<file path="config.mk">
export PLATFORM = asap7
export DESIGN_NAME = data_cache_port_arbiter_flat
export DESIGN_NICKNAME = d
export VERILOG_FILES = /design/src/rtl/data_cache_port_arbiter_if.sv /design/src/rtl/data_cache_port_arbiter.sv /design/src/flat_wrapper.sv
export SDC_FILE = /design/constraint.sdc
export NUM_CORES = 1
export LEC_CHECK = 0
export ABC_AREA = 0
export BUFFER_PORTS_ARGS = -buffer_cell BUFx2_ASAP7_75t_R
export CAP_MARGIN = 30
export CORE_MARGIN = 1
export CORE_UTILIZATION = 40
export CORNER = TC
export DETAILED_ROUTE_END_ITERATION = 7
export HOLD_SLACK_MARGIN = 10.0
export PLACE_DENSITY = 0.69
export SYNTH_ARGS = -nofsm -noshare
export SYNTH_HDL_FRONTEND = slang
export SYNTH_SLANG_ARGS = --single-unit
</file>
<file path="constraint.sdc">
# times in ps, capacitances in fF
create_clock -name clk_i -period 658 [get_ports clk_i]
set_input_delay 197.4 -clock clk_i [delete_from_list [all_inputs] [get_ports clk_i]]
set_output_delay 197.4 -clock clk_i [all_outputs]
set_load 0.5 [all_outputs]
</file>
<file path="src/rtl/data_cache_port_arbiter_if.sv">
// Port0 handshake bundle shared by the load, store and refill requesters and the arbiter.
//   refill_request_i / refill_done_i / refill_granted_o : memory unit (refill/writeback)
//   store_request_i / store_done_i / store_idle_i / store_granted_o : store cache controller
//   load_request_i / load_done_i / load_granted_o : load cache controller
//   port0_owner_o (00 none, 01 load, 10 store, 11 refill), port0_busy_o : port status
interface data_cache_port_arbiter_if;
    logic       refill_request_i;
    logic       refill_done_i;
    logic       refill_granted_o;
    logic       store_request_i;
    logic       store_done_i;
    logic       store_idle_i;
    logic       store_granted_o;
    logic       load_request_i;
    logic       load_done_i;
    logic       load_granted_o;
    logic [1:0] port0_owner_o;
    logic       port0_busy_o;

    // Requester side: drives requests/releases, observes grants.
    modport master (
        output refill_request_i, refill_done_i,
        output store_request_i, store_done_i, store_idle_i,
        output load_request_i, load_done_i,
        input  refill_granted_o, store_granted_o, load_granted_o,
        input  port0_owner_o, port0_busy_o
    );

    // Arbiter side.
    modport slave (
        input  refill_request_i, refill_done_i,
        input  store_request_i, store_done_i, store_idle_i,
        input  load_request_i, load_done_i,
        output refill_granted_o, store_granted_o, load_granted_o,
        output port0_owner_o, port0_busy_o
    );
endinterface

</file>
<file path="src/rtl/data_cache_port_arbiter.sv">
// Data cache port0 arbiter between load controller, store controller and refill unit.
// Refill has priority unless load/store have been starved STARVE_LIMIT times; load and
// store alternate round-robin. Grants are combinational in IDLE and held by the owner
// until its release (done, or store idle).
// Ports: clk_i, rst_n_i (async active-low), port0 (data_cache_port_arbiter_if.slave).
module data_cache_port_arbiter #(
    parameter int unsigned STARVE_LIMIT = 4
) (
    input  logic                      clk_i,
    input  logic                      rst_n_i,
    data_cache_port_arbiter_if.slave  port0
);

    localparam int unsigned CNT_W = $clog2(STARVE_LIMIT + 1);

    // Encoding doubles as the port0_owner_o code.
    typedef enum logic [1:0] {
        IDLE       = 2'b00,
        OWN_LOAD   = 2'b01,
        OWN_STORE  = 2'b10,
        OWN_REFILL = 2'b11
    } state_t;

    state_t             state_q, state_d;
    state_t             winner;
    state_t             owner;
    logic               last_store_q, last_store_d;   // 1: store was served last
    logic [CNT_W-1:0]   starve_cnt_q, starve_cnt_d;
    logic               ls_pending;
    logic               starved;

    // State register, round-robin pointer and starvation counter.
    always_ff @(posedge clk_i or negedge rst_n_i) begin
        if (!rst_n_i) begin
            state_q      <= IDLE;
            last_store_q <= 1'b1;
            starve_cnt_q <= '0;
        end else begin
            state_q      <= state_d;
            last_store_q <= last_store_d;
            starve_cnt_q <= starve_cnt_d;
        end
    end

    // Next-state, arbitration and counter update.
    always_comb begin
        state_d      = state_q;
        last_store_d = last_store_q;
        starve_cnt_d = starve_cnt_q;
        winner       = IDLE;
        ls_pending   = port0.load_request_i | port0.store_request_i;
        starved      = (starve_cnt_q == CNT_W'(STARVE_LIMIT));

        case (state_q)
            IDLE: begin
                if (port0.refill_request_i && !(starved && ls_pending)) begin
                    winner = OWN_REFILL;
                end else if (port0.load_request_i && port0.store_request_i) begin
                    winner = last_store_q ? OWN_LOAD : OWN_STORE;
                end else if (port0.load_request_i) begin
                    winner = OWN_LOAD;
                end else if (port0.store_request_i) begin
                    winner = OWN_STORE;
                end
                state_d = winner;

                if (winner == OWN_REFILL && ls_pending && !starved) begin
                    starve_cnt_d = starve_cnt_q + CNT_W'(1);
                end
                if (winner == OWN_LOAD || winner == OWN_STORE) begin
                    starve_cnt_d = '0;
                    last_store_d = (winner == OWN_STORE);
                end
            end
            OWN_LOAD: begin
                if (port0.load_done_i) state_d = IDLE;
            end
            OWN_STORE: begin
                // Invalidate-miss exits through store_idle_i without a done.
                if (port0.store_done_i || port0.store_idle_i) state_d = IDLE;
            end
            OWN_REFILL: begin
                if (port0.refill_done_i) state_d = IDLE;
            end
        endcase
    end

    // Owner is the live winner in IDLE; reset also masks grants from live requests.
    always_comb begin
        owner = (state_q == IDLE) ? winner : state_q;
        if (!rst_n_i) owner = IDLE;
    end

    assign port0.load_granted_o   = (owner == OWN_LOAD);
    assign port0.store_granted_o  = (owner == OWN_STORE);
    assign port0.refill_granted_o = (owner == OWN_REFILL);
    assign port0.port0_owner_o    = 2'(owner);
    assign port0.port0_busy_o     = (owner != IDLE);

endmodule

</file>
<file path="src/flat_wrapper.sv">
// flat-port wrapper written by rule: the top's interface ports become plain ports
module data_cache_port_arbiter_flat 
#(
    parameter int unsigned STARVE_LIMIT = 4
)
  (clk_i, rst_n_i, port0_refill_request_i, port0_refill_done_i, port0_store_request_i, port0_store_done_i, port0_store_idle_i, port0_load_request_i, port0_load_done_i, port0_refill_granted_o, port0_store_granted_o, port0_load_granted_o, port0_port0_owner_o, port0_port0_busy_o);
  data_cache_port_arbiter_if port0_i ();
  input  logic clk_i;
  input  logic rst_n_i;
  input wire logic [$bits(port0_i.refill_request_i)-1:0] port0_refill_request_i;
  input wire logic [$bits(port0_i.refill_done_i)-1:0] port0_refill_done_i;
  input wire logic [$bits(port0_i.store_request_i)-1:0] port0_store_request_i;
  input wire logic [$bits(port0_i.store_done_i)-1:0] port0_store_done_i;
  input wire logic [$bits(port0_i.store_idle_i)-1:0] port0_store_idle_i;
  input wire logic [$bits(port0_i.load_request_i)-1:0] port0_load_request_i;
  input wire logic [$bits(port0_i.load_done_i)-1:0] port0_load_done_i;
  output wire logic [$bits(port0_i.refill_granted_o)-1:0] port0_refill_granted_o;
  output wire logic [$bits(port0_i.store_granted_o)-1:0] port0_store_granted_o;
  output wire logic [$bits(port0_i.load_granted_o)-1:0] port0_load_granted_o;
  output wire logic [$bits(port0_i.port0_owner_o)-1:0] port0_port0_owner_o;
  output wire logic [$bits(port0_i.port0_busy_o)-1:0] port0_port0_busy_o;
  assign port0_i.refill_request_i = port0_refill_request_i;
  assign port0_i.refill_done_i = port0_refill_done_i;
  assign port0_i.store_request_i = port0_store_request_i;
  assign port0_i.store_done_i = port0_store_done_i;
  assign port0_i.store_idle_i = port0_store_idle_i;
  assign port0_i.load_request_i = port0_load_request_i;
  assign port0_i.load_done_i = port0_load_done_i;
  assign port0_refill_granted_o = port0_i.refill_granted_o;
  assign port0_store_granted_o = port0_i.store_granted_o;
  assign port0_load_granted_o = port0_i.load_granted_o;
  assign port0_port0_owner_o = port0_i.port0_owner_o;
  assign port0_port0_busy_o = port0_i.port0_busy_o;
  data_cache_port_arbiter #(.STARVE_LIMIT(STARVE_LIMIT)) u_core (.clk_i(clk_i), .rst_n_i(rst_n_i), .port0(port0_i));
endmodule
</file>
# After elaboration in Yosys (flattened, before gate mapping)
# Cells that the tools add are included.
[totals]
output_inout_bits = 6
in_bits = 9
ff_bits = 6
wordCells = 47
[op_classes]
muxes = 14
reduce_logical = 15
bitwise = 1
n_addsub = 1
eq_ne = 13
[op_table]
columns = ["op", "n"]
rows = [
  ["$mux 2", 11],
  ["$eq 2x2->1 const B", 6],
  ["$pmux 2 s4", 1],
  ["$eq 2x1->1 const B", 3],
  ["$mux 3", 2],
  ["$logic_and 1x1->1", 5],
  ["$ne 2x2->1 const B", 2],
  ["$reduce_and 2->1", 2],
  ["$reduce_bool 2->1", 2],
  ["$add 3x1->3 const B", 1],
  ["$eq 3x3->1 const B", 1],
  ["$reduce_and 3->1", 1],
  ["$logic_not 1->1", 2],
  ["$logic_not 2->1", 1],
  ["$logic_or 1x1->1", 2],
  ["$ne 2x1->1 const B", 1],
  ["$or 1x1->1", 1],
]

# Depth between registers and ports, before layout
# Gate-level depths: netlist (run 1).
[logic_depth]
ltp_word = 11
mapped_depth = 5
mapped_depth_nobuf = 4

# Worst setup path after synthesis (run 1)
# No wires, ideal clock.
[synth_timing]
path_type = "input to output"
startpoint = "input port port0_load_request_i"
endpoint = "output port port0_refill_granted_o"
n_path_buf = 0
stages = 4
path_slack_ps = 135.5
required_time_ps = 460.6
arrival_ps = 325.1
cell_sequence = "NOR2x1 > AND3x1 > OR4x1 > OA211x2"
[synth_via]
elab_chain_cells = 9
elab_cells_between_ends = 12
cone_classes = "1 x eq/ne; 6 x mux; 1 x bitwise; 4 x reduce/logical"
[synth_lines]
columns = ["item", "line", "rtl"]
rows = [
  ["from (decl)", "flat_wrapper.sv:15", "input wire logic [$bits(port0_i.load_request_i)-1:0] port0_load_request_i;"],
  ["$or 1x1->1", "data_cache_port_arbiter.sv:51", "ls_pending = port0.load_request_i | port0.store_request_i;"],
  ["$logic_and 1x1->1", "data_cache_port_arbiter.sv:56", "if (port0.refill_request_i && !(starved && ls_pending)) begin"],
  ["$logic_not 1->1", "data_cache_port_arbiter.sv:56", ""],
  ["$logic_and 1x1->1", "data_cache_port_arbiter.sv:56", ""],
  ["$mux 2 *", "data_cache_port_arbiter.sv:56", ""],
  ["$mux 2 *", "data_cache_port_arbiter.sv:54", "case (state_q)"],
  ["$mux 2 *", "data_cache_port_arbiter.sv:90", "owner = (state_q == IDLE) ? winner : state_q;"],
  ["$mux 2 *", "data_cache_port_arbiter.sv:91", "if (!rst_n_i) owner = IDLE;"],
  ["$eq 2x2->1 *", "data_cache_port_arbiter.sv:96", "assign port0.refill_granted_o = (owner == OWN_REFILL);"],
  ["to (decl)", "flat_wrapper.sv:17", "output wire logic [$bits(port0_i.refill_granted_o)-1:0] port0_refill_granted_o;"],
]
# Every way passes the cells marked *; elsewhere a longest branch is shown, timed or not. The select of a mux whose other input is x is not followed.

# Final worst setup path (run 1)
[layout_timing]
startpoint = "input port port0_store_request_i"
endpoint = "output port port0_refill_granted_o"
[layout_via]
elab_chain_cells = 9
elab_cells_between_ends = 13
cone_classes = "1 x eq/ne; 7 x mux; 1 x bitwise; 4 x reduce/logical"
[layout_lines]
columns = ["item", "line", "rtl"]
rows = [
  ["from (decl)", "flat_wrapper.sv:12", "input wire logic [$bits(port0_i.store_request_i)-1:0] port0_store_request_i;"],
  ["$or 1x1->1", "data_cache_port_arbiter.sv:51", ""],
  ["$logic_and 1x1->1", "data_cache_port_arbiter.sv:56", ""],
  ["$logic_not 1->1", "data_cache_port_arbiter.sv:56", ""],
  ["$logic_and 1x1->1", "data_cache_port_arbiter.sv:56", ""],
  ["$mux 2 *", "data_cache_port_arbiter.sv:56", ""],
  ["$mux 2 *", "data_cache_port_arbiter.sv:54", ""],
  ["$mux 2 *", "data_cache_port_arbiter.sv:90", ""],
  ["$mux 2 *", "data_cache_port_arbiter.sv:91", ""],
  ["$eq 2x2->1 *", "data_cache_port_arbiter.sv:96", ""],
]
# Marks and branches as above.

==> out/metrics.cfg, run 1 <==
[routing]
firstDrtPassIters=3
drt-wirelength-per-cell_um=1.204
antenna_left=0
totalWireLength_um=130
drc=0
vias=595
viasPerCell=5.509
initialDrtViolationCount=12

[clock_tree]
cts_tree=done
clk_pin_slew_ps=12
cts_max_path_buffers=2
cts-resized-gates=0
insertion_delay_ps=36
h-tree-depth=1
cts-buffers-inserted=3
cts_sinks=6
post-cts-setup-buffers=0
cts-root-buf=BUFx2
cts_hold_buffers=0

[logic_synthesis]
netlist_instances=57
synth_area_leaders=DFFASRHQNx1 32%, OA21x2 7.2%, AO21x1 6.2%
ys_types=23
yosysSeqAreaShare_pct=32.16
avgSynthCellArea_um2=0.1241
yosysWarningCount=1
synth_top_area_share_pct=32.16
synth.ff_latch_count=6
syn-cell-area_um2=7.071
synth_area_leader_cell=DFFASRHQNx1

[placed_design]
port-buffer-count=14
gp_congestion=0.4873
dp_hpwl_um=105.2

[die]
die-area_um2=38.49
die_x_um=6.204
core-area_um2=16.84
start_util_pct=41.99
rows=15
ios=15
die_h_um=6.204

[finish]
drive_gt1_share_pct=41.03
syn_to_final_growth_pct=30.93
mostFrequentLayoutCells=17 x BUFx2, 8 x INVx1, 6 x DFFASRHQNx1, 6 x TIEHIx1
nets=89
insertedDiodeCount=0
mostFrequentLayoutCell=BUFx2

[grt]
m4_usage_pct=3.630
grt_pass1_vias=522
grt_use_total_pct=4.600
grtUsagem2_pct=9.438
grt_pass1_wl_um=206
grt_busiest_layer=M2
use_m3_pct=7.672
grt_max_degree=13
grt_overflow=0

[hold_path]
hold_path_depth=2
min-delay-start=u_core.last_store_q$_DFFE_PN1P_
hold_path_end=u_core.last_store_q$_DFFE_PN1P_
hold_class=register to register

[timing]
finalCritPeriodShare_pct=87.50
setup_violations=0
hold_viol=0
fin_worst_skew_ps=1.627
slew_viol_final=0
period_minus_slack_ps=575.7
finalSetupTns_ps=0
relSlewSlack_pct=77.93
rsz0062_at_grt=no
max_freq_mhz=1737
worstMarginPinSlew_ps=70.62

[critical_path]
crit_chain=BUFx2 > NOR2x1 > AND3x1 > OR4x1 > OA211x2 > BUFx2
required_ps=461
reg2reg_depth=3
r2r-start=u_core.state_q[0]$_DFFE_PN0P_
cp_common_cell=BUFx2
cp_top_family=simple AND/OR/NAND/NOR gates
startpoint_type=primary input
worst_path_largest_cell_delay_ps=50
reg2reg_slack_ps=437
cp-end-kind=output pin
slowest_stage=OR4x1
crit_buf_inv=2
reg2reg_to=u_core.state_q[1]$_DFFE_PN0P_
crit_type=primary input to output pin
cp.arrival_ps=378
path_max_fanout=5

[pwr]
fin_total_pwr_mw=0.07130
vdd_drop_max_uv=1945
cellPowerDensity_mw_per_mm2=7701
p_leak_nw=5.818

[status]
outcome=complete, no violations

[job]
maxCapViolCount=0

cells by family after synthesis:
| kind of cell | count (synthesis) | share of synthesized area (%) |
|---|---|---|
| buf+inv | 9 | 7.010 |
| compound gates | 21 | 34.02 |
| simple gates | 20 | 26.19 |
| flops | 6 | 32.16 |
| other cells | 1 | 0.6186 |
flip-flops by register name (all words and copies together), names as in the netlist:
register	cells
u_core.last_store_q	1
u_core.starve_cnt_q	3
u_core.state_q	2
worst max path at each step:
stage | from | cells after the start | to | slack [ps]
after floorplan | port0_load_request_i | 4 | port0_refill_granted_o | 136
after global placement | port0_store_request_i | 6 | port0_refill_granted_o | 85
after detailed placement | port0_store_request_i | 6 | port0_refill_granted_o | 83
after CTS | port0_store_request_i | 6 | port0_refill_granted_o | 83
after global routing | port0_store_request_i | 6 | port0_refill_granted_o | 76
final | port0_store_request_i | 6 | port0_refill_granted_o | 82
power breakdown:
group | internal (mW) | switching, mW
combinational | 0.0196 | 0.0174
clock | 0.00461 | 0.00356
sequential | 0.0176 | 0.00847
metrics by stage:
step / cell area (µm²) / worst slack, ps / hold slack, ps / std cells / utilization, %
after CTS: 9.258 / 82.73 / 83.26 / 108 / 54.98
after global placement: 9.040 / 84.76 / 81.72 / 105 / 53.68
after global routing: 9.258 / 75.82 / 85.14 / 108 / 54.98
final: 9.258 / 82.26 / 83.23 / 108 / 54.98
after floorplan: 7.290 / 135.5 / 78.01 / 62 / -
after detailed placement: 9.040 / 82.54 / 83.42 / 105 / 53.68
routing by layer:
metal	up-vias	routed length, µm
M7	-	0
M6	0	0
M5	0	6
M4	11	14
M3	29	59
M2	313	49
M1	242	-
worst reg2reg max path: stages, from the launching register on:
cell	delay, ps
DFFASRHQNx1	85
OA211x2	57
OR4x1	50
OA21x2	25
synth_stat cells:
cell         number
OR2x2             2
AND2x2            3
AO22x1            1
OAI21x1           3
INVx1             8
OA21x2            5
BUFx6f            1
OR4x1             2
OA31x2            1
AND3x1            2
AO32x1            1
AND4x2            1
AOI211x1          1
OR3x1             3
AOI21x1           1
AND4x1            1
OA211x2           3
AND5x1            1
TIEHIx1           1
DFFASRHQNx1       6
NOR2x1            2
NAND2x1           3
AO21x1            5
layout make-up:
class / count / area [µm²]
clock buffer: 3 / 0.2187
fill: 119 / 7.582
inverter: 8 / 0.3499
multi-input combinational: 41 / 4.257
sequential: 6 / 2.274
tap: 30 / 0.8748
tie: 6 / 0.2624
timing repair buffer: 14 / 1.021
(Power assumes the default switching activity.)
==> inputs of run 2 (changes only) <==
--- a/config.mk
+++ b/config.mk
@@ -8,12 +8,12 @@
 export ABC_AREA = 0
 export BUFFER_PORTS_ARGS = -buffer_cell BUFx2_ASAP7_75t_R
 export CAP_MARGIN = 30
-export CORE_MARGIN = 1
-export CORE_UTILIZATION = 40
+export CORE_AREA = 1 1 5.1 5.3
 export CORNER = TC
 export DETAILED_ROUTE_END_ITERATION = 7
+export DIE_AREA = 0 0 6.1 6.3
 export HOLD_SLACK_MARGIN = 10.0
-export PLACE_DENSITY = 0.69
+export PLACE_DENSITY = 0.72
 export SYNTH_ARGS = -nofsm -noshare
 export SYNTH_HDL_FRONTEND = slang
 export SYNTH_SLANG_ARGS = --single-unit
==> run 2 against run 1 <==
Fmax is essentially flat. Clock-buffer cell count did not move. Sequential power about the same. Die area fell by 0.15%. Combinational power is 1% higher. Flip-flop and latch count unchanged.
==> out/metrics.cfg, run 2 (synthesized netlist as in run 1, its figures left out) <==
[status]
outcome=complete, no violations  ; unchanged

[clock_tree]
cts-buffers-inserted=3  ; unchanged
cts-root-buf=BUFx2  ; unchanged
cts_sinks=6  ; unchanged
post-cts-setup-buffers=0  ; unchanged
cts-resized-gates=0  ; unchanged
insertion_delay_ps=36  ; about the same
clk_pin_slew_ps=13  ; was 12 ps
cts_tree=done  ; unchanged
cts_hold_buffers=0  ; unchanged
h-tree-depth=1  ; unchanged
cts_max_path_buffers=2  ; unchanged

[timing]
fin_worst_skew_ps=2.126  ; was 1.627 ps
hold_viol=0  ; unchanged
setup_violations=0  ; unchanged
finalSetupTns_ps=0  ; unchanged
period_minus_slack_ps=575.8  ; was 575.7 ps
relSlewSlack_pct=78.61  ; was 77.93%
finalCritPeriodShare_pct=87.51  ; was 87.50%
worstMarginPinSlew_ps=68.45  ; was 70.62 ps
slew_viol_final=0  ; unchanged
rsz0062_at_grt=no  ; unchanged
setup_ws_ps=82.20  ; was 82.26 ps
max_freq_mhz=1737  ; about the same

[grt]
grt_overflow=0  ; unchanged
grt_max_degree=13  ; unchanged
grt_use_total_pct=4.662  ; was 4.600%
grt_pass1_wl_um=225  ; was 206 µm
grt_pass1_vias=568  ; was 522

[finish]
stdcell_count=108  ; unchanged
largestRegisters=u_core.starve_cnt_q (3), u_core.state_q (2), u_core.last_store_q (1)  ; unchanged
fill_cells=103  ; was 119
nets=89  ; unchanged
drive_gt1_share_pct=41.03  ; unchanged
mostFrequentLayoutCells=17 x BUFx2, 8 x INVx1, 6 x DFFASRHQNx1, 6 x TIEHIx1  ; unchanged
multi_input_comb_area_um2=4.257  ; unchanged
mostFrequentLayoutCell=BUFx2  ; unchanged
largest_reg_flops=3  ; unchanged
final_cell_area_um2=9.258  ; unchanged
ff_latch_area_um2=2.274  ; unchanged
insertedDiodeCount=0  ; unchanged
syn_to_final_growth_pct=30.93  ; unchanged
regMostFlops=u_core.starve_cnt_q  ; unchanged

[critical_path]
startpoint_type=primary input  ; unchanged
r2r-start=u_core.state_q[0]$_DFFE_PN0P_  ; unchanged
cp.arrival_ps=378  ; about the same
critPathCapture=port0_refill_granted_o  ; unchanged
crit_chain=BUFx2 > NOR2x1 > AND3x1 > OR4x1 > OA211x2 > BUFx2  ; unchanged
crit_type=primary input to output pin  ; unchanged
reg2reg_slack_ps=437  ; about the same
reg2reg_depth=3  ; unchanged
required_ps=461  ; about the same
cp-startpoint=port0_store_request_i  ; unchanged
reg2reg_to=u_core.state_q[1]$_DFFE_PN0P_  ; unchanged
slowest_stage=OR4x1  ; unchanged
cp_common_cell=BUFx2  ; unchanged
worst_path_largest_cell_delay_ps=50  ; about the same
cp_top_family=simple AND/OR/NAND/NOR gates  ; unchanged
path_depth=6  ; unchanged
path_max_fanout=5  ; unchanged
crit_buf_inv=2  ; unchanged
cp-end-kind=output pin  ; unchanged

[routing]
wl_m2_um=50  ; was 49 µm
totalWireLength_um=132  ; was 130 µm
dr_wl_m3_um=60  ; was 59 µm
drt-wirelength-per-cell_um=1.222  ; was 1.204 µm
drc=0  ; unchanged
viasPerCell=5.509  ; unchanged
antenna_left=0  ; unchanged
routed-wl-m4_um=10  ; was 14 µm
firstDrtPassIters=2  ; was 3
vias=595  ; unchanged
initialDrtViolationCount=9  ; was 12

[die]
die_x_um=6.100  ; was 6.204 µm
die-area_um2=38.43  ; was 38.49 µm²
rows=15  ; unchanged
start_util_pct=43.11  ; was 41.99%
die_h_um=6.300  ; was 6.204 µm
core-area_um2=16.40  ; was 16.84 µm²
ios=15  ; unchanged

[placed_design]
gp_congestion=0.4781  ; was 0.4873
placed_area_um2=9.040  ; unchanged
dp_hpwl_um=107.2  ; was 105.2 µm
post-place-ws_ps=82.98  ; was 82.54 ps
placed_cells=105  ; unchanged
port-buffer-count=14  ; unchanged

[pwr]
p_leak_nw=5.818  ; unchanged
vdd_drop_max_uv=1785  ; was 1945 µV
cellPowerDensity_mw_per_mm2=7723  ; was 7701 mW/mm²

[job]
maxCapViolCount=0  ; unchanged

[hold_path]
hold_class=register to register  ; unchanged

-- run 2: worst min-delay path by stage --
| stage | cells past startpoint | slack [ps] | end | from |
|---|---|---|---|---|
| global route | 2 | 85 | u_core.last_store_q$_DFFE_PN1P_ | u_core.last_store_q$_DFFE_PN1P_ |
| finish | 2 | 81 | u_core.last_store_q$_DFFE_PN1P_ | u_core.last_store_q$_DFFE_PN1P_ |
| global placement | 2 | 80 | u_core.last_store_q$_DFFE_PN1P_ | u_core.last_store_q$_DFFE_PN1P_ |
| floorplan | 2 | 78 | u_core.last_store_q$_DFFE_PN1P_ | u_core.last_store_q$_DFFE_PN1P_ |
| CTS | 2 | 82 | u_core.last_store_q$_DFFE_PN1P_ | u_core.last_store_q$_DFFE_PN1P_ |
| detailed placement | 2 | 82 | u_core.last_store_q$_DFFE_PN1P_ | u_core.last_store_q$_DFFE_PN1P_ |
-- run 2: cell type report --
class,instances,area share [%]
inverter,8,3.780
sequential,6,24.57
clock buffer,3,2.362
tie,6,2.835
multi-input combinational,41,45.98
tap,30,9.449
timing repair buffer,14,11.02
-- run 2: stage by stage --
| stage | hold WS, ps | total power [mW] | utilization (%) |
|---|---|---|---|
| after floorplan | 78.01 | 0.05740 | - |
| after global placement | 80.31 | 0.06285 | 55.11 |
| after detailed placement | 81.98 | 0.06314 | 55.11 |
| after CTS | 81.61 | 0.07166 | 56.44 |
| after global routing | 85.39 | 0.07461 | 56.44 |
| final | 81.21 | 0.07151 | 56.44 |
-- run 2: per-layer routing --
layer | track usage [%] | vias up | share of wire [%]
M1 | - | 242 | -
M2 | 9.288 | 317 | 38
M3 | 8.218 | 26 | 45
M4 | 1.950 | 10 | 7.6
M5 | 3.700 | 0 | 7.6
M6 | 0 | 0 | 0
M7 | 0 | - | 0
-- run 2: tightest hold or removal path: cells and delay by family, from the launching register on --
kind | cells | cell delay [ps]
flops | 1 | 65
simple gates | 1 | 19
compound gates | 1 | 11
-- run 2: power by group --
part           switching (mW)  internal, mW  leakage [nW]
Clock                 0.00373       0.00461         0.205
Combinational          0.0178        0.0196          4.61
Sequential            0.00814        0.0176          1.00
